**config.mk**
```make
export PLATFORM = ihp-sg13g2
export DESIGN_NAME = byte_output_handshake
export DESIGN_NICKNAME = d
export VERILOG_FILES = /design/src/rtl/byte_output_handshake_pkg.sv /design/src/rtl/byte_output_handshake_sync.sv /design/src/rtl/byte_output_handshake.sv
export SDC_FILE = /design/constraint.sdc
export NUM_CORES = 1
export LEC_CHECK = 0
export BUFFER_PORTS_ARGS = -buffer_cell sg13g2_buf_2
export CAP_MARGIN = 10
export CORE_MARGIN = 22
export CORE_UTILIZATION = 47
export CTS_CLUSTER_DIAMETER = 200
export DETAILED_ROUTE_END_ITERATION = 8
export PLACE_DENSITY = 0.79
export SYNTH_ARGS = -nofsm -noshare
export SYNTH_HDL_FRONTEND = slang
export SYNTH_SLANG_ARGS = --single-unit
```
**constraint.sdc**
```tcl
create_clock -name clk -period 1.3 [get_ports clk]
set_input_delay 0.065 -clock clk [delete_from_list [all_inputs] [get_ports clk]]
set_output_delay 0.065 -clock clk [all_outputs]
set_load 0.01 [all_outputs]
```
**src/rtl/byte_output_handshake_pkg.sv**
```systemverilog
// Shared types and constants for the byte output handshake block.
package byte_output_handshake_pkg;

  // Width of one transmitted byte.
  localparam int BYTE_W = 8;

  // Transmit FSM state encoding.
  typedef enum logic [1:0] {
    ST_IDLE    = 2'd0,
    ST_SETUP   = 2'd1,
    ST_REQ     = 2'd2,
    ST_RELEASE = 2'd3
  } state_e;

endpackage

```
**src/rtl/byte_output_handshake_sync.sv**
```systemverilog
// Single-bit two-flop synchroniser for an asynchronous input.
module byte_output_handshake_sync (
  input  logic clk,
  input  logic rst_n,
  input  logic d_i,
  output logic q_o
);

  logic meta_q;
  logic sync_q;

  // Two-stage capture; the first flop may go metastable, the second filters it.
  always_ff @(posedge clk or negedge rst_n) begin
    if (!rst_n) begin
      meta_q <= 1'b0;
      sync_q <= 1'b0;
    end else begin
      meta_q <= d_i;
      sync_q <= meta_q;
    end
  end

  assign q_o = sync_q;

endmodule

```
**src/rtl/byte_output_handshake.sv**
```systemverilog
// Byte transmitter: small FIFO from the core, drained to an asynchronous
// consumer over a 4-phase req/ack handshake.
module byte_output_handshake
  import byte_output_handshake_pkg::*;
#(
  parameter  int DEPTH  = 4,
  localparam int ADDR_W = $clog2(DEPTH)
) (
  input  logic              clk,
  input  logic              reset_n,
  input  logic              wr_en,
  input  logic [BYTE_W-1:0] wr_data,
  output logic              full,
  output logic              idle,
  output logic              overflow,
  output logic [BYTE_W-1:0] out_data,
  output logic              out_req,
  input  logic              out_ack
);

  localparam logic [ADDR_W:0]   CNT_FULL = (ADDR_W + 1)'(DEPTH);
  localparam logic [ADDR_W:0]   CNT_ZERO = '0;
  localparam logic [ADDR_W:0]   CNT_ONE  = (ADDR_W + 1)'(1);
  localparam logic [ADDR_W-1:0] PTR_ONE  = ADDR_W'(1);

  logic [BYTE_W-1:0] mem_q [DEPTH];

  logic [ADDR_W-1:0] wr_ptr_q, wr_ptr_d;
  logic [ADDR_W-1:0] rd_ptr_q, rd_ptr_d;
  logic [ADDR_W:0]   count_q, count_d;
  logic              full_q, full_d;
  logic              idle_q, idle_d;
  logic              overflow_q, overflow_d;
  logic [BYTE_W-1:0] out_data_q, out_data_d;
  logic              out_req_q, out_req_d;
  state_e            state_q, state_d;

  logic ack_s;
  logic push;
  logic pop;

  byte_output_handshake_sync u_ack_sync (
    .clk   (clk),
    .rst_n (reset_n),
    .d_i   (out_ack),
    .q_o   (ack_s)
  );

  // A write is taken only while not full; a pop in the same cycle does not
  // make room because full is the registered view of the count.
  assign push = wr_en && !full_q;

  // Byte storage; no reset needed, contents are only read behind the count.
  always_ff @(posedge clk) begin
    if (push) begin
      mem_q[wr_ptr_q] <= wr_data;
    end
  end

  // FSM next state, pop decision and handshake outputs.
  always_comb begin
    state_d    = state_q;
    out_req_d  = out_req_q;
    out_data_d = out_data_q;
    pop        = 1'b0;
    unique case (state_q)
      ST_IDLE: begin
        // A stale-high ack must clear before a new transfer may start.
        if ((count_q != CNT_ZERO) && !ack_s) begin
          pop        = 1'b1;
          out_data_d = mem_q[rd_ptr_q];
          state_d    = ST_SETUP;
        end
      end
      ST_SETUP: begin
        // Data has been stable for a full clock; now raise req.
        out_req_d = 1'b1;
        state_d   = ST_REQ;
      end
      ST_REQ: begin
        if (ack_s) begin
          out_req_d = 1'b0;
          state_d   = ST_RELEASE;
        end
      end
      ST_RELEASE: begin
        if (!ack_s) begin
          state_d = ST_IDLE;
        end
      end
      default: begin
        state_d = ST_IDLE;
      end
    endcase
  end

  // FIFO pointer/count bookkeeping and registered status flags.
  always_comb begin
    wr_ptr_d   = push ? (wr_ptr_q + PTR_ONE) : wr_ptr_q;
    rd_ptr_d   = pop  ? (rd_ptr_q + PTR_ONE) : rd_ptr_q;
    count_d    = count_q;
    if (push && !pop) begin
      count_d = count_q + CNT_ONE;
    end else if (pop && !push) begin
      count_d = count_q - CNT_ONE;
    end
    full_d     = (count_d == CNT_FULL);
    idle_d     = (count_d == CNT_ZERO) && (state_d == ST_IDLE);
    overflow_d = overflow_q || (wr_en && full_q);
  end

  // State register; reset discards any queued bytes and drops req at once.
  always_ff @(posedge clk or negedge reset_n) begin
    if (!reset_n) begin
      state_q    <= ST_IDLE;
      wr_ptr_q   <= '0;
      rd_ptr_q   <= '0;
      count_q    <= '0;
      full_q     <= 1'b0;
      idle_q     <= 1'b1;
      overflow_q <= 1'b0;
      out_data_q <= '0;
      out_req_q  <= 1'b0;
    end else begin
      state_q    <= state_d;
      wr_ptr_q   <= wr_ptr_d;
      rd_ptr_q   <= rd_ptr_d;
      count_q    <= count_d;
      full_q     <= full_d;
      idle_q     <= idle_d;
      overflow_q <= overflow_d;
      out_data_q <= out_data_d;
      out_req_q  <= out_req_d;
    end
  end

  assign full     = full_q;
  assign idle     = idle_q;
  assign overflow = overflow_q;
  assign out_data = out_data_q;
  assign out_req  = out_req_q;

endmodule

```
==> metrics.yaml, run 1 <==
status:
  status: "complete, no violations"
sta:
  slew_headroom: 0.8527
  fin_skew_ns: 0.004018
  rsz0062_at_grt: "false"
  finalWorstSetupSlack_ns: 0.2127
  max_freq_mhz: 919.7
  period_share: 0.8364
  worst_pin_slew_ns: 0.3693
  min_period_ns: 1.087
  drv_fanout: 0
  setup-violations-final: 0
  drv_slew: 0
  hold_violations: 0
  tns_ns: 0
  timing.hold.ws_ns: 0.04411
drt:
  drt_pre_antenna_iters: 4
  vias: 1308
  routed_wl_mm: 6.022
  viasPerCell: 5.662
  antenna_left: 0
  route.detailed.drc: 0
  wl_per_cell_microns: 26.07
  dr.first_iter.drc_count: 63
logic_synthesis:
  synthTopCellsByArea: "dfrbpq_1 (62%), mux2_1 (17%), mux4_1 (7.0%)"
  syn_area_per_cell_sq_um: 27.05
  netlist.area_leader.share: 0.6226
  ys.warnings.count: 1
  synth_area_leader_cell: "dfrbpq_1"
  synth_cell_type_count: 32
  synth_seq_cells: 55
  ys_seq_area_frac: 0.6226
  synthCells: 160
  netlist_area_sq_um: 4327
global_routing:
  grt.busiest_layer: "Metal2"
  grt_max_degree: 9
  grtUsagemetal2: 0.1133
  metal4_usage: 0
  grt.metal3_usage: 0.07113
  antenna_found_initial: 0
  grt-ovfl-total: 0
  grt_pass1_vias: 1469
  grt.total_usage: 0.04485
  grt_pass1_wl_mm: 9.540
power:
  p_total_w: 0.005819
  p_leak_nw: 284.2
  pwr_density_cell_nw_per_um2: 1177
  peakVddDrop_mv: 6.570
final_layout:
  layout-drive-gt1-share: 0.1905
  final-instance-count-excl-fill: 231
  fill_cells: 470
  antenna_cells: 0
  nNetsFinal: 244
  synthToLayoutAreaGrowth_pct: 14.26
setup_path:
  r2r_cells: 4
  cp.depth: 4
  setup.worst_path.end: "out_data[2]$_DFFE_PN0P_"
  worstSetupStartpoint: "state_q[0]$_DFF_PN0_"
  worstSetupStartpointType: "flop"
  critPathCaptureType: "flop"
  path_cells: "nor3_2 > nor2b_2 > buf_2 > mux2_1"
  r2r-end: "out_data[2]$_DFFE_PN0P_"
  cp.arrival_ns: 1.20
  cpLargestDelayFamily: "simple AND/OR/NAND/NOR gates"
  critical_path.max_fanout: 8
  worstSetupPathType: "reg2reg"
  ff2ff_setup_slack_ns: 0.21
  slowest_stage: "nor2b_2"
  reg2reg_from: "state_q[0]$_DFF_PN0_"
  crit_buf_inv: 1
  slowest_delay_ns: 0.23
  worstPathRequired_ns: 1.41
cts:
  clk_path_buf_depth: 2
  cts-root-buf: "buf_4"
  clock-sinks: 55
  cts_tree: "built"
  clk_pin_slew_worst_paths_ns: 0.05
  cts_buffers: 9
  h-tree-depth: 3
  clock_latency_ns: 0.23
place:
  portBuffers: 23
  place_ws_ns: 0.2073
  dp_hpwl_mm: 4.594
  place.gp.congestion: 0.5038
  place_inst: 220
floorplanning:
  dieArea_sq_um: 19590
  row_count: 25
  tapCellCount: 0
  start_util: 0.4794
  core-area_sq_um: 9027
  io_pins: 24
  die_x_microns: 140.0
  die_h_microns: 140.0
flow_run:
  cap_violations: 0
worst_hold_path:
  hold_start: "wr_data[5]"
  min_path_type: "in2reg"
cells in the mapped netlist:
cell type and number:
xor2_1 1, buf_2 1, inv_1 6, mux2_1 40, a221oi_1 1, nand2_2 1
nor3_2 3, or4_1 1, xnor2_1 5, nand2_1 6, buf_1 1, nand2b_1 2
and3_1 1, a21o_1 1, a22oi_1 1, nor2b_2 1, o21ai_1 3, nand3_1 2
nor2b_1 1, nand4_1 1, mux4_1 8, buf_8 2, dfrbpq_1 55, tiehi 1
nor2_2 2, and2_1 2, nand3b_1 2, or2_1 1, nor2_1 3, nor3_1 2
nand2b_2 1, a21oi_1 2
metal layers:
layer   wire length, microns  share of wire  vias up
Metal2                  3227           0.54      557
Metal3                  2733           0.45       13
Metal1                     -              -      738
Metal5                     0              0        -
Metal4                    62          0.010        0
final cells by class:
class	instances	area [sq um]	share of cell area
timing repair buffer	34	319.3	0.06459
sequential	55	2694	0.5450
multi-input combinational	94	1530	0.3094
tie	32	232.2	0.04697
clock buffer	9	130.6	0.02642
clock inverter	1	5.443	0.001101
inverter	6	32.66	0.006606
report_power, final:
| group | internal (W) | switching [W] | total, W |
|---|---|---|---|
| registers | 0.00337 | 0.000364 | 0.00373 |
| logic | 0.000981 | 0.000518 | 0.00150 |
| clock network | 0.000257 | 0.000329 | 0.000586 |
worst reg2reg max path, stage by stage (launching register included):
cell      delay, ns
dfrbpq_1       0.21
nor3_2         0.18
nor2b_2        0.23
buf_2          0.18
mux2_1         0.18
how the worst min path moves through the flow:
stage / end / slack (ns) / cells after the start
floorplan: u_ack_sync.meta_q$_DFF_PN0_ / 0.1 / 0
global placement: u_ack_sync.meta_q$_DFF_PN0_ / 0.16 / 1
CTS: mem_q[3][5]$_DFFE_PP_ / 0.04 / 2
global route: mem_q[3][5]$_DFFE_PP_ / 0.03 / 2
finish: mem_q[3][5]$_DFFE_PP_ / 0.04 / 2
detailed placement: u_ack_sync.meta_q$_DFF_PN0_ / 0.16 / 1
metrics by stage:
stage                 util  cell area (sq um)
floorplan                -               4552
global placement    0.5309               4792
detailed placement  0.5309               4792
CTS                 0.5477               4944
global route        0.5477               4944
finish              0.5477               4944
registers in the layout, summed over array words and instances (netlist names):
name / count
u_ack_sync.q_o: 1
count_q: 3
out_req: 1
u_ack_sync.meta_q: 1
full: 1
rd_ptr_q: 2
mem_q: 32
idle: 1
state_q: 2
overflow: 1
out_data: 8
wr_ptr_q: 2
what timing repair did:
| action | 4_1_cts | 5_1_grt |
|---|---|---|
| hold endpoints to repair | 1 | 0 |
| gates resized for setup | 0 | 0 |
| setup buffers | 0 | 0 |
| hold buffers | 1 | 0 |
kinds of logic after synthesis:
group | share of synthesized area
AOI/OAI and AO/OA | 0.01928
xor gates and xnor gates | 0.02013
buffers and inverters | 0.02222
DFF | 0.6226
muxes | 0.2382
other | 0.001677
and+or+nand+nor | 0.07589
cells in the final DEF, fill, tap and decap left out, types with 5 or more instances in the layout:
cell type  netlist  routed
buf_4            0       9
tiehi            1      32
dfrbpq_1        55      55
xnor2_1          5       5
buf_2            1      26
buf_1            1       6
inv_1            6       7
mux4_1           8       8
mux2_1          40      40
nand2_1          6       6
No activity file was read; power rests on OpenSTA's default activity.
==> run 2, diff against run 1 <==
Settings changed: ABC_AREA from default to 1.
Clock period 1.3 ns to 1.05 ns, I/O delays scaled along.
==> run 2 against run 1 <==
Effect of this change: area after synthesis rose by 4.2%; highest routed layer unchanged; global-route usage rose by 0.72 points; die area rose by 2.9%; largest power group unchanged; critical path type unchanged; critical endpoint is now rd_ptr_q[1]$_DFFE_PN0P_; utilization rose by 1.8 points; sequential cell count did not move.
==> metrics.yaml, run 2 <==
power:
  pwr_density_cell_nw_per_um2: 1395
  peakVddDrop_mv: 10.73
  p_leak_nw: 277.2
final_layout:
  regMostFlops: "mem_q"
  final_common_cell: "o21ai_1"
  final_cell_mix: "o21ai_1 (58), dfrbpq_1 (54), nand2_1 (48)"
  fin_util: 0.5653
  nNetsFinal: 354
  synthToLayoutAreaGrowth_pct: 15.41
  final-instance-count-excl-fill: 341
  layout-drive-gt1-share: 0.1584
  antenna_cells: 0
  largest_reg_flops: 32
drt:
  antenna_left: 0
  metal4_length_microns: 151
  viasPerCell: 5.493
  drt_pre_antenna_iters: 4
  vias: 1873
  wl_metal2_mm: 3.787
  dr.first_iter.drc_count: 64
  route.detailed.drc: 0
  routed_wl_mm: 7.155
  wl_per_cell_microns: 20.98
  wl_metal3_mm: 3.216
setup_path:
  worstSetupPathType: "reg2reg"
  worstPathRequired_ns: 1.15
  critical_path.max_fanout: 8
  cpLargestDelayFamily: "simple AND/OR/NAND/NOR gates"
  critPathCaptureType: "flop"
  crit_buf_inv: 1
  worstSetupStartpointType: "flop"
  slowest_delay_ns: 0.21
  path_cells: "nor3_2 > nand2_2 > buf_2 > nor2_1 > xnor2_1"
  slowest_stage: "dfrbpq_1"
  cp.arrival_ns: 1.07
sta:
  max_freq_mhz: 1033
  drv_slew: 0
  setup-violations-final: 0
  drv_fanout: 0
  fin_skew_ns: 0.005184
  tns_ns: 0
  hold_violations: 0
  period_share: 0.9224
  worst_pin_slew_ns: 0.2193
  slew_headroom: 0.9125
  rsz0062_at_grt: "true"
  min_period_ns: 0.9685
floorplanning:
  core-area_sq_um: 9208
  dieArea_sq_um: 20150
  die_h_microns: 142.0
  start_util: 0.4899
  io_pins: 24
  die_x_microns: 142.0
  row_count: 25
  tapCellCount: 0
cts:
  cts_buffers: 9
  clk_pin_slew_worst_paths_ns: 0.05
  clock_latency_ns: 0.23
  clk_path_buf_depth: 2
  cts_tree: "built"
  h-tree-depth: 3
  cts-root-buf: "buf_4"
  clock-sinks: 55
logic_synthesis:
  netlist.area_leader.share: 0.5973
  synthTopCellsByArea: "dfrbpq_1 (60%), o21ai_1 (12%), nand2_1 (7.7%)"
  ys.warnings.count: 1
  synth_cell_type_count: 23
  synth_seq_cells: 55
  synth_common_cells: "o21ai_1 (58), dfrbpq_1 (55), nand2_1 (48)"
  yosysMostFrequentCell: "o21ai_1"
  synth_area_leader_cell: "dfrbpq_1"
  syn_area_per_cell_sq_um: 17.42
  ys_seq_area_frac: 0.5973
  synthCells: 259
  netlist_area_sq_um: 4511
  synthFlopType: "dfrbpq_1"
global_routing:
  grt_max_degree: 9
  grt_pass1_wl_mm: 11.63
  grt_pass1_vias: 1965
  grt.total_usage: 0.05205
  grt-ovfl-total: 0
  antenna_found_initial: 0
status:
  status: "complete, no violations"
worst_hold_path:
  min_path_type: "in2reg"
place:
  place.gp.congestion: 0.4855
  dp_hpwl_mm: 5.593
  portBuffers: 23
  place_inst: 327
flow_run:
  cap_violations: 0
run 2: cell types whose count changed in the layout (fill, tap and decap cells not counted), sizes merged, moves of 8 or more:
| cell | before | now |
|---|---|---|
| nand2 | 7 | 52 |
| mux4 | 8 | 0 |
| o21ai | 3 | 58 |
| mux2 | 40 | 8 |
| nor2 | 5 | 13 |
| buf | 42 | 61 |
| inv | 7 | 27 |
run 2: logic make-up (layout without fill, tap and decap cells):
group | Yosys count | in the layout | synth area share
AO/OA/AOI/OAI | 67 | 67 | 0.1356
XOR/XNOR | 3 | 3 | 0.009654
buffers and inverters | 39 | 90 | 0.06597
flip-flops | 55 | 55 | 0.5973
multiplexers | 8 | 8 | 0.03218
other | 1 | 32 | 0.001609
AND/OR/NAND/NOR | 86 | 86 | 0.1577
run 2: report_power, final:
part	total (W)	internal, W	switching, W
Sequential	0.00445	0.00412	0.000338
Clock	0.000743	0.000319	0.000423
Combinational	0.00207	0.000882	0.00118
Total	0.00726	0.00532	0.00195
run 2: worst paths after layout:
path	startpoint	endpoint	slack, ns	cells after the start
setup / recovery	state_q[0]$_DFF_PN0_	rd_ptr_q[1]$_DFFE_PN0P_	0.08	5
hold / removal	wr_en	overflow$_DFF_PN0_	0.02	2
setup reg to reg	state_q[0]$_DFF_PN0_	rd_ptr_q[1]$_DFFE_PN0P_	0.08	5
hold reg to reg	u_ack_sync.meta_q$_DFF_PN0_	u_ack_sync.q_o$_DFF_PN0_	0.20	0
max in group asynchronous	reset_n	rd_ptr_q[1]$_DFFE_PN0P_	0.40	3
min in group asynchronous	reset_n	count_q[2]$_DFF_PN0_	0.37	2
run 2: final cells by class:
| cell class | count | area (sq um) |
|---|---|---|
| Sequential cell | 55 | 2696 |
| Timing Repair Buffer | 54 | 484.4 |
| Inverter | 26 | 145.2 |
| Multi-Input combinational cell | 164 | 1511 |
| Fill cell | 500 | 4003 |
| Clock inverter | 1 | 5.443 |
| Clock buffer | 9 | 130.6 |
| Tie cell | 32 | 232.2 |
run 2: routing by layer:
metal,vias to the layer above,part of all wire,track usage
Metal1,1021,-,-
Metal2,825,0.53,0.1281
Metal3,27,0.45,0.08262
Metal4,0,0.021,0.003531
Metal5,-,0,0
run 2: worst register-to-register path: stages (launching register included):
cell and delay (ns):
dfrbpq_1 0.21, nor3_2 0.15, nand2_2 0.13, buf_2 0.16, nor2_1 0.09, xnor2_1 0.10
run 2: per-stage QoR:
stage / area (sq um) / total power, W / worst slack [ns] / hold slack, ns
after floorplan: 4736 / 0.005867 / 0.2201 / 0.08473
after detailed placement: 5015 / 0.006540 / 0.009795 / 0.1446
final: 5206 / 0.007262 / 0.08151 / 0.02369
after global routing: 5206 / 0.007679 / -0.01190 / 0.001378
after CTS: 5186 / 0.007275 / 0.05732 / 0.01133
after global placement: 5008 / 0.006404 / 0.1279 / 0.1458
run 2: what timing repair did:
item / 4_1_cts / 5_1_grt
gates resized for setup: 1 / 3
setup endpoints to repair: 2 / 6
setup buffers: 0 / 2
endpoints found under the hold margin: 2 / 0
hold buffers: 2 / 0
pin swaps: 0 / 2
